`config.mk`:
```
export PLATFORM = asap7
export DESIGN_NAME = butterfly_result_collector
export DESIGN_NICKNAME = d
export VERILOG_FILES = /design/src/rtl/butterfly_result_collector_pkg.sv /design/src/rtl/butterfly_result_collector_lane_fifo.sv /design/src/rtl/butterfly_result_collector.sv
export SDC_FILE = /design/constraint.sdc
export NUM_CORES = 2
export LEC_CHECK = 0
export ABC_CLOCK_PERIOD_IN_PS = 800
export BUFFER_PORTS_ARGS = -buffer_cell BUFx2_ASAP7_75t_R
export CELL_PAD_IN_SITES_DETAIL_PLACEMENT = 0
export CELL_PAD_IN_SITES_GLOBAL_PLACEMENT = 1
export CORE_MARGIN = 1.5
export CORE_UTILIZATION = 45
export CORNER = TC
export DETAILED_ROUTE_END_ITERATION = 12
export PLACE_DENSITY_LB_ADDON = 0.1
export SKIP_LAST_GASP = 1
export SLEW_MARGIN = 20
export SYNTH_ARGS = -nofsm -noshare
export SYNTH_HDL_FRONTEND = slang
export SYNTH_HIERARCHICAL = 1
export SYNTH_MINIMUM_KEEP_SIZE = 0
export SYNTH_SLANG_ARGS = --single-unit
```
`constraint.sdc`:
```
# times in ps, capacitances in fF
create_clock -name clk -period 800 [get_ports clk]
set_clock_uncertainty 10 [all_clocks]
set_input_delay 40 -clock clk [delete_from_list [all_inputs] [get_ports clk]]
set_output_delay 40 -clock clk [all_outputs]
set_load 2 [all_outputs]
```
`src/rtl/butterfly_result_collector_pkg.sv`:
```
// Shared widths and FSM encoding for the butterfly result collector.
package butterfly_result_collector_pkg;

  localparam int unsigned DATA_W = 16;
  localparam int unsigned LANE_W = 2 * DATA_W;
  localparam int unsigned CNT_W  = 16;

  typedef enum logic [1:0] {
    IDLE,
    RUN,
    DONE
  } brc_state_e;

endpackage

```
`src/rtl/butterfly_result_collector_lane_fifo.sv`:
```
// Per-lane synchronous FIFO; read data comes straight from the storage flops,
// so a word written on an edge is only poppable from the following cycle.
module brc_lane_fifo #(
  parameter int unsigned WIDTH = 16,
  parameter int unsigned DEPTH = 8
) (
  input  logic             clk,
  input  logic             rst,
  input  logic             i_push,
  input  logic [WIDTH-1:0] i_wdata,
  input  logic             i_pop,
  output logic [WIDTH-1:0] o_rdata,
  output logic             o_full,
  output logic             o_empty
);

  localparam int unsigned AW = (DEPTH > 1) ? $clog2(DEPTH) : 1;

  logic [WIDTH-1:0] r_mem [DEPTH];
  logic [AW-1:0]    r_wr_ptr;
  logic [AW-1:0]    r_rd_ptr;
  logic [AW:0]      r_count;
  logic             w_do_push;
  logic             w_do_pop;

  always_comb begin
    o_full    = (r_count == (AW+1)'(DEPTH));
    o_empty   = (r_count == '0);
    w_do_push = i_push & ~o_full;
    w_do_pop  = i_pop & ~o_empty;
    o_rdata   = r_mem[r_rd_ptr];
  end

  always_ff @(posedge clk or posedge rst) begin
    if (rst) begin
      r_wr_ptr <= '0;
      r_rd_ptr <= '0;
      r_count  <= '0;
    end else begin
      if (w_do_push) r_wr_ptr <= r_wr_ptr + AW'(1);
      if (w_do_pop)  r_rd_ptr <= r_rd_ptr + AW'(1);
      unique case ({w_do_push, w_do_pop})
        2'b10:   r_count <= r_count + (AW+1)'(1);
        2'b01:   r_count <= r_count - (AW+1)'(1);
        default: ;
      endcase
    end
  end

  always_ff @(posedge clk) begin
    if (w_do_push) r_mem[r_wr_ptr] <= i_wdata;
  end

endmodule

```
`src/rtl/butterfly_result_collector.sv`:
```
// Collects per-lane real/imag samples, realigns lanes through FIFOs and emits
// packed complex words with valid/ready/last, counting `length` beats per run.
module butterfly_result_collector
  import butterfly_result_collector_pkg::*;
#(
  parameter int unsigned data_width              = 16,
  parameter int unsigned parallelism_per_control = 4,
  parameter int unsigned fifo_depth              = 8
) (
  input  logic                                           clk,
  input  logic                                           rst,
  input  logic                                           start,
  input  logic [CNT_W-1:0]                               length,
  input  logic [parallelism_per_control-1:0]             in_vld_A,
  input  logic [data_width*parallelism_per_control-1:0]  in_dat_A,
  output logic                                           in_rdy_A,
  input  logic [parallelism_per_control-1:0]             in_vld_B,
  input  logic [data_width*parallelism_per_control-1:0]  in_dat_B,
  output logic                                           in_rdy_B,
  output logic                                           out_vld,
  output logic [2*data_width*parallelism_per_control-1:0] out_dat,
  output logic                                           out_last,
  input  logic                                           out_rdy,
  output logic                                           busy,
  output logic                                           done,
  output logic                                           err_extra
);

  localparam int unsigned P  = parallelism_per_control;
  localparam int unsigned DW = data_width;

  brc_state_e r_state, w_state_nxt;

  logic [CNT_W-1:0]          r_len;
  logic [CNT_W-1:0]          r_out_cnt;
  logic [P-1:0][CNT_W-1:0]   r_acc_A, r_acc_B;
  logic [P-1:0][DW-1:0]      w_rd_A, w_rd_B;
  logic [P-1:0]              w_full_A, w_full_B, w_empty_A, w_empty_B;
  logic [P-1:0]              w_at_len_A, w_at_len_B;
  logic [P-1:0]              w_push_A, w_push_B, w_drop_A, w_drop_B;
  logic [2*DW*P-1:0]         w_pack;
  logic                      w_pop, w_out_hs, w_last_hs;

  always_comb begin
    w_pack = '0;
    for (int unsigned i = 0; i < P; i++) begin
      w_at_len_A[i] = (r_acc_A[i] == r_len);
      w_at_len_B[i] = (r_acc_B[i] == r_len);
      w_pack[2*DW*i +: 2*DW] = {w_rd_B[i], w_rd_A[i]};
    end
    in_rdy_A = (r_state == RUN) & ~(|w_full_A) & ~(&w_at_len_A);
    in_rdy_B = (r_state == RUN) & ~(|w_full_B) & ~(&w_at_len_B);
    // A lane already at length still handshakes, but its sample is discarded.
    w_push_A = in_vld_A & {P{in_rdy_A}} & ~w_at_len_A;
    w_push_B = in_vld_B & {P{in_rdy_B}} & ~w_at_len_B;
    w_drop_A = in_vld_A & {P{in_rdy_A}} & w_at_len_A;
    w_drop_B = in_vld_B & {P{in_rdy_B}} & w_at_len_B;
    w_pop     = ~(|w_empty_A) & ~(|w_empty_B) & (~out_vld | out_rdy);
    out_last  = out_vld & (r_out_cnt == r_len - CNT_W'(1));
    w_out_hs  = out_vld & out_rdy;
    w_last_hs = w_out_hs & out_last;
    busy      = (r_state == RUN);
    done      = (r_state == DONE);
  end

  for (genvar g = 0; g < P; g++) begin : g_lane
    brc_lane_fifo #(.WIDTH(DW), .DEPTH(fifo_depth)) u_fifo_a (
      .clk     (clk),
      .rst     (rst),
      .i_push  (w_push_A[g]),
      .i_wdata (in_dat_A[DW*g +: DW]),
      .i_pop   (w_pop),
      .o_rdata (w_rd_A[g]),
      .o_full  (w_full_A[g]),
      .o_empty (w_empty_A[g])
    );
    brc_lane_fifo #(.WIDTH(DW), .DEPTH(fifo_depth)) u_fifo_b (
      .clk     (clk),
      .rst     (rst),
      .i_push  (w_push_B[g]),
      .i_wdata (in_dat_B[DW*g +: DW]),
      .i_pop   (w_pop),
      .o_rdata (w_rd_B[g]),
      .o_full  (w_full_B[g]),
      .o_empty (w_empty_B[g])
    );
  end

  always_comb begin
    w_state_nxt = r_state;
    unique case (r_state)
      IDLE:    if (start) w_state_nxt = (length == '0) ? DONE : RUN;
      RUN:     if (w_last_hs) w_state_nxt = DONE;
      DONE:    w_state_nxt = IDLE;
      default: w_state_nxt = IDLE;
    endcase
  end

  always_ff @(posedge clk or posedge rst) begin
    if (rst) r_state <= IDLE;
    else     r_state <= w_state_nxt;
  end

  always_ff @(posedge clk or posedge rst) begin
    if (rst) begin
      r_len     <= '0;
      r_out_cnt <= '0;
      r_acc_A   <= '0;
      r_acc_B   <= '0;
      err_extra <= 1'b0;
      out_vld   <= 1'b0;
      out_dat   <= '0;
    end else begin
      if (r_state == IDLE && start) begin
        r_len     <= length;
        r_out_cnt <= '0;
        r_acc_A   <= '0;
        r_acc_B   <= '0;
        err_extra <= 1'b0;
      end else begin
        for (int unsigned i = 0; i < P; i++) begin
          if (w_push_A[i]) r_acc_A[i] <= r_acc_A[i] + CNT_W'(1);
          if (w_push_B[i]) r_acc_B[i] <= r_acc_B[i] + CNT_W'(1);
        end
        if (|w_drop_A || |w_drop_B) err_extra <= 1'b1;
        if (w_out_hs) r_out_cnt <= r_out_cnt + CNT_W'(1);
      end
      if (w_pop) begin
        out_dat <= w_pack;
        out_vld <= 1'b1;
      end else if (out_rdy) begin
        out_vld <= 1'b0;
      end
    end
  end

endmodule

```
Word-level counts from Yosys, hierarchy flattened
Memories as Yosys holds them, arrays and structs flattened. A register that Yosys moved wholly into a read port is not among the register bits.
Cells that the tools add are included.
{ "word_totals": {"ff_bits": 244, "mem_bits_rw": 1024, "out_inout_bits": 135, "elab_cells": 265, "mem_count": 8} }
{ "memory_table": {"columns": ["name", "words", "word_bits", "read_ports", "rd_ports_with_merged_regs", "wr", "line", "source"], "rows": [
  ["g_lane[0].u_fifo_a.r_mem", 8, 16, 1, 1, 1, "butterfly_result_collector_lane_fifo.sv:19", "logic [WIDTH-1:0] r_mem [DEPTH];"],
  ["g_lane[0].u_fifo_b.r_mem", 8, 16, 1, 1, 1, "butterfly_result_collector_lane_fifo.sv:19", null],
  ["g_lane[1].u_fifo_a.r_mem", 8, 16, 1, 1, 1, "butterfly_result_collector_lane_fifo.sv:19", null],
  ["g_lane[1].u_fifo_b.r_mem", 8, 16, 1, 1, 1, "butterfly_result_collector_lane_fifo.sv:19", null],
  ["g_lane[2].u_fifo_a.r_mem", 8, 16, 1, 1, 1, "butterfly_result_collector_lane_fifo.sv:19", null],
  ["g_lane[2].u_fifo_b.r_mem", 8, 16, 1, 1, 1, "butterfly_result_collector_lane_fifo.sv:19", null],
  ["2 more memories", null, null, null, null, null, null, null]
]} }
{ "classes": {"add_sub_neg": 42, "n_eq_ne": 37, "muxes": 44, "n_bitwise": 57, "n_reduce_logical": 40} }
{ "op_table": {"columns": ["op", "count"], "rows": [
  ["2-to-1 mux 16 bit", 10],
  ["adder 16 x 1 -> 16 bit (second input constant)", 9],
  ["equality test 16 bit", 9],
  ["2-to-1 mux 64 bit", 2],
  ["case mux 4 bit (2 select lines)", 8],
  ["adder 3 x 1 -> 3 bit (second input constant)", 16],
  ["nonzero test 2 bit", 19],
  ["adder 4 x 1 -> 4 bit (second input constant)", 8],
  ["equality test 4 bit (second input constant)", 8],
  ["logical NOT 4 bit", 8],
  ["subtractor 4 x 1 -> 4 bit (second input constant)", 8],
  ["bitwise AND 1 bit", 25],
  ["bitwise AND 4 bit", 6],
  ["OR reduction 4 bit", 6],
  ["NOT 1 bit", 23],
  ["2-to-1 mux 1 bit", 20],
  ["equality test 2 x 1 -> 1 bit (second input constant)", 9],
  ["equality test 2 bit (second input constant)", 9],
  ["logical NOT 16 bit", 1],
  ["subtractor 16 x 1 -> 16 bit (second input constant)", 1],
  ["NOT 4 bit", 2],
  ["AND reduction 4 bit", 2],
  ["2-to-1 mux 2 bit", 3],
  ["case mux 2 bit (2 select lines)", 1],
  ["other kinds (7)", 7]
]} }

Logic depth before layout (Yosys ltp)
{ "logic_depth": {"ltp_word": 11, "ltp_mapped": 18} }

Modules after synthesis
The synthesis kept the hierarchy.
{ "modules_own_cells": {"columns": ["mod", "instances", "cells_each", "area_each_um2", "seq_area_each_um2"], "rows": [
  ["brc_lane_fifo", 8, 785, 98.590, 41.116],
  ["butterfly_result_collector", 1, 1514, 233.513, 110.691]
]} }

Worst setup path before layout
OpenSTA, ideal clock, no wires.
{ "synth_timing": {"path_kind": "reg2reg", "from": "register g_lane[1].u_fifo_b.r_count[1]", "to": "register g_lane[0].u_fifo_a.r_count[2]", "setup_time_ps": 21.3, "t_arrival_ps": 531.2, "setup_slack_ps": 237.5, "stages_incl_launch_ff": 18, "path_buffers": 4, "path_cell_list": "DFFASRHQNx1 -> BUFx4f -> AND4x1 -> BUFx2 -> OR4x1 -> NOR2x1 -> OAI21x1 -> INVx1 -> BUFx2 -> BUFx2 -> INVx1 -> NOR2x1 -> AND2x2 -> FAx1 -> INVx1 -> OR3x1 -> AND3x1 -> AO221x1"} }
{ "synth_between": {"elab_chain_len": 8} }
{ "synth_lines": {"columns": ["item", "line", "source"], "rows": [
  ["start: declaration", "butterfly_result_collector_lane_fifo.sv:22", "logic [AW:0] r_count;"],
  ["start signal: assignment", "butterfly_result_collector_lane_fifo.sv:43", "2'b10: r_count <= r_count + (AW+1)'(1);"],
  ["start signal: assignment", "butterfly_result_collector_lane_fifo.sv:44", "2'b01: r_count <= r_count - (AW+1)'(1);"],
  ["logical NOT 4 bit *", "butterfly_result_collector_lane_fifo.sv:28", "o_empty = (r_count == '0);"],
  ["via w_empty_B[1]", "butterfly_result_collector.sv:38", "logic [P-1:0] w_full_A, w_full_B, w_empty_A, w_empty_B;"],
  ["OR reduction 4 bit *", "butterfly_result_collector.sv:58", "w_pop = ~(|w_empty_A) & ~(|w_empty_B) & (~out_vld | out_rdy);"],
  ["NOT 1 bit *", "butterfly_result_collector.sv:58", null],
  ["bitwise AND 1 bit * (2 in series)", "butterfly_result_collector.sv:58", null],
  ["via w_pop", "butterfly_result_collector.sv:42", "logic w_pop, w_out_hs, w_last_hs;"],
  ["bitwise AND 1 bit *", "butterfly_result_collector_lane_fifo.sv:30", "w_do_pop = i_pop & ~o_empty;"],
  ["equality test 2 x 1 -> 1 bit or equality test 2 bit (tied branches)", "butterfly_result_collector_lane_fifo.sv:42", "unique case ({w_do_push, w_do_pop})"],
  ["case mux 4 bit (2 select lines) or nonzero test 2 bit (tied branches)", null, null],
  ["end signal: assignment", "butterfly_result_collector_lane_fifo.sv:43", null],
  ["end signal: assignment", "butterfly_result_collector_lane_fifo.sv:44", null],
  ["end: declaration", "butterfly_result_collector_lane_fifo.sv:22", null]
]} }
Mark *: on every way through the listed nets, which the timed path passes. The rest lies on a longest branch.
A chain may end at the register's enable or synchronous reset.

Worst setup path in the final report
{ "layout_timing": {"from": "register g_lane[0].u_fifo_a.r_count[3]", "to": "register g_lane[2].u_fifo_a.r_count[2]"} }
{ "layout_between": {"elab_chain_len": 10} }
{ "layout_lines": {"columns": ["item", "line", "source"], "rows": [
  ["equality test 4 bit *", "butterfly_result_collector_lane_fifo.sv:27", "o_full = (r_count == (AW+1)'(DEPTH));"],
  ["via w_full_A[0]", "butterfly_result_collector.sv:38", null],
  ["OR reduction 4 bit *", "butterfly_result_collector.sv:51", "in_rdy_A = (r_state == RUN) & ~(|w_full_A) & ~(&w_at_len_A);"],
  ["NOT 1 bit *", "butterfly_result_collector.sv:51", null],
  ["bitwise AND 1 bit * (2 in series)", "butterfly_result_collector.sv:51", null],
  ["bitwise AND 4 bit * (2 in series)", "butterfly_result_collector.sv:54", "w_push_A = in_vld_A & {P{in_rdy_A}} & ~w_at_len_A;"],
  ["via w_push_A[2]", "butterfly_result_collector.sv:40", "logic [P-1:0] w_push_A, w_push_B, w_drop_A, w_drop_B;"],
  ["bitwise AND 1 bit *", "butterfly_result_collector_lane_fifo.sv:29", "w_do_push = i_push & ~o_full;"],
  ["equality test 2 x 1 -> 1 bit or equality test 2 bit (tied branches)", "butterfly_result_collector_lane_fifo.sv:42", null],
  ["case mux 4 bit (2 select lines) or nonzero test 2 bit (tied branches)", null, null],
  ["end signal: assignment", "butterfly_result_collector_lane_fifo.sv:43", null],
  ["end signal: assignment", "butterfly_result_collector_lane_fifo.sv:44", null],
  ["end: declaration", "butterfly_result_collector_lane_fifo.sv:22", null]
]} }
Marks and branches as above.

==> results.json <==
{
  "cp-end-kind": "flip-flop",
  "crit_chain": "INVx1 > AND2x2 > OR4x1 > NOR3x2 > NAND2x1 > AO21x1 > INVx1 > INVx1 > AO21x1 > AND2x2 > FAx1 > INVx1 > OR3x1 > NAND2x1 > AO221x1",
  "area_delta_synth_final_pct": 9.80,
  "drtIter0Drc": 1607,
  "rows": 176,
  "r2r_setup_slack_ps": 145,
  "drc": 0,
  "cts_tree": "built",
  "worst_slew_pin_slew_ps": 240,
  "worstSetupEndpoint": "g_lane[2].u_fifo_a/r_count[2]",
  "io_buffers": 290,
  "nets": 8917,
  "r2r-start": "g_lane[0].u_fifo_a/r_count[3]",
  "whs_path_depth": 5,
  "first_pass_iters": 4,
  "synth_xor_xnor_area_share_pct": 4.13,
  "dp_hpwl_mm": 14.5,
  "synth_cell_type_count": 45,
  "synthAdderAreaFrac_pct": 0.160,
  "postRouteAntennaNets": 0,
  "antennaDiodeCount": 0,
  "status": "completed",
  "syn_inst": 7794,
  "cp_data_required_time_ps": 865,
  "yosys.area_share.simple_pct": 20.8,
  "hold_viol": 0,
  "reg2reg_to": "g_lane[2].u_fifo_a/r_count[2]",
  "critPathLaunch": "g_lane[0].u_fifo_a/r_count[3]",
  "core_um2": 2260,
  "wire_per_inst_um": 2.58,
  "yosysWarningCount": 40,
  "period_share_pct": 81.9,
  "path_max_fanout": 13,
  "relSlewSlack_pct": 25.0,
  "dieArea_um2": 2570,
  "finalWirelength_mm": 23.9,
  "clock_latency_ps": 101,
  "ir_worst_vdd_uv": 4060,
  "synth_area_um2": 1020,
  "synth_compound_area_share_pct": 22.4,
  "synth_comb_area_leader": "compound AO/OA/AOI/OAI gates",
  "crit_path_frequent_cell": "INVx1",
  "cp_slowest_cell": "DFFASRHQNx1",
  "die_h_um": 50.7,
  "numCtsBuffers": 82,
  "power_density_nw_per_um2": 11200,
  "slowest_delay_ps": 101,
  "grt_pass1_vias": 63400,
  "max_freq_mhz": 1530,
  "start_util_pct": 45.2,
  "vias": 71400,
  "vias_per_cell": 7.71,
  "ios": 291,
  "fin_setup_tns_ps": 0,
  "cp-start-kind": "flip-flop",
  "cp.arrival_ps": 720,
  "setup_viol": 0,
  "clock_sinks": 1396,
  "cts_buffer_depth": 3,
  "synth_seq_area_share_pct": 43.0,
  "num-fill-cells": 11700,
  "syn_avg_cell_area_um2": 0.131,
  "postLayoutCoreUtil_pct": 49.6,
  "die_w_um": 50.7,
  "cts_root_buf": "BUFx16f",
  "ys_seq_elements": 1396,
  "cap_violations": 0,
  "reg2reg_depth": 15,
  "grt_pass1_wl_mm": 35.8,
  "post-route-min-period_ps": 655,
  "p_total_mw": 12.5,
  "p_leak_nw": 895,
  "gp_congestion": 0.562,
  "clk_pin_slew_ps": 20,
  "worstSetupPathType": "flip-flop to flip-flop",
  "grt-ovfl-total": 0,
  "rsz0062_at_grt": "no",
  "finalMaxSlewViolations": 0,
  "post-cts-setup-buffers": 0,
  "htree_levels": 3,
  "grt_usage_pct": 10.8,
  "hp-class": "primary input to flip-flop",
  "layout-drive-gt1-share_pct": 33.9,
  "grt_max_degree": 125
}
## cell families after synthesis
kind of cell             after synthesis
other                                  9
buffers and inverters               1500
AND/OR/NAND/NOR                     2361
adder cells (fa/ha/maj)                8
flip-flops                          1396
XOR/XNOR                             262
AO/OA/AOI/OAI                       2258
## what timing repair did
| item | in CTS | in global routing |
|---|---|---|
| hold buffers | 705 | 0 |
| resized for setup | 0 | 0 |
| endpoints found under the hold margin | 1168 | 0 |
## Yosys cell counts, drive strengths merged
cell       number  area (µm²)
NAND2         770        67.4
AO221          11        1.60
OR2           167        14.6
AO31            2       0.467
FA              8        1.63
AO21         1046        95.0
DFFASRHQN     372         141
NOR3           13        2.22
AND3          787        68.9
OAI22           1       0.146
OA211         422        49.2
OR5            20        2.33
XNOR2         204        32.9
NAND3           9        2.49
BUF           573        56.3
AOI211          1       0.175
OAI21          78        9.10
OA21          557        56.8
AOI22           1       0.146
OR4            46        4.69
TIEHI           9       0.394
AND4           48        4.93
DFFHQN       1024         299
AO222           1       0.175
AND5           15        1.92
NOR2          159        14.0
AO32            2       0.233
XOR2           58        9.30
AOI21         136        15.9
OR3           228        19.9
INV           927        40.5
AND2           99        9.13
## layout by cell type (no fill, tap or decap), types with 190 or more instances in the layout
master	instances
AND3x1	784
AO21x1	805
AO21x2	241
BUFx2	1005
DFFASRHQNx1	372
DFFHQNx1	1024
INVx1	926
NAND2x1	770
OA211x2	422
OA21x2	557
OR3x1	228
TIEHIx1	372
XNOR2x2	190
## worst min-delay path by stage
stage	start	end
after CTS	in_dat_B[35]	g_lane[2].u_fifo_b/r_mem[1][3]
after global placement	g_lane[3].u_fifo_a/r_mem[7][9]	g_lane[3].u_fifo_a/r_mem[7][9]
after detailed placement	g_lane[3].u_fifo_a/r_mem[2][7]	g_lane[3].u_fifo_a/r_mem[2][7]
after global routing	in_dat_B[35]	g_lane[2].u_fifo_b/r_mem[0][3]
after floorplan	rst	g_lane[0].u_fifo_a/r_count[0]
final	in_dat_B[35]	g_lane[2].u_fifo_b/r_mem[0][3]
## layout make-up
cell class	count	area (µm²)	share of cell area [%]
clock buffer	121	41.1	3.66
clock inverter	32	3.59	0.320
tap	441	12.9	1.15
tie	372	16.3	1.45
timing repair buffer	1085	83.0	7.40
multi-input combinational	4889	485	43.2
sequential	1396	440	39.2
inverter	927	40.7	3.63
## flip-flops by register name (all words and copies together) (netlist names), 16 cells and up
register / count
r_len: 16
g_lane.u_fifo_b/r_mem: 512
g_lane.u_fifo_a/r_count: 16
out_dat: 128
r_acc_B: 64
r_out_cnt: 16
g_lane.u_fifo_a/r_mem: 512
r_acc_A: 64
g_lane.u_fifo_b/r_count: 16
## worst max-delay path: cells and delay by family (launching register included)
kind / cells / cell delay, ps
flip-flops: 1 / 101
AO/OA/AOI/OAI: 3 / 108
adder cells (fa/ha/maj): 1 / 33
AND/OR/NAND/NOR: 7 / 213
buffers and inverters: 4 / 154
## per-stage QoR
step	setup WS [ps]	cell area, µm²	std cells	hold slack (ps)
6_report	145	1120	9263	20.6
4_1_cts	138	1120	9255	0.00587
2_1_floorplan	238	1040	8157	29.6
5_1_grt	111	1120	9263	7.37
3_3_place_gp	155	1020	8397	54.5
3_5_place_dp	151	1020	8397	54.4
## power breakdown
group / switching [mW] / internal, mW / total, mW
Combinational: 2.86 / 3.21 / 6.07
Sequential: 0.726 / 3.78 / 4.51
Clock: 0.786 / 1.16 / 1.94
Total: 4.37 / 8.15 / 12.5
## routing by layer
layer,routed length [µm],GRT usage (%),vias up,share of wire [%]
M3,11800,22.4,3132,49
M7,0,0,-,0
M5,523,1.78,0,2.2
M4,1650,1.66,378,6.9
M6,0,0,0,0
M1,-,-,27500,-
M2,9990,26.7,40400,42
No activity file was read; power rests on OpenSTA's default activity.
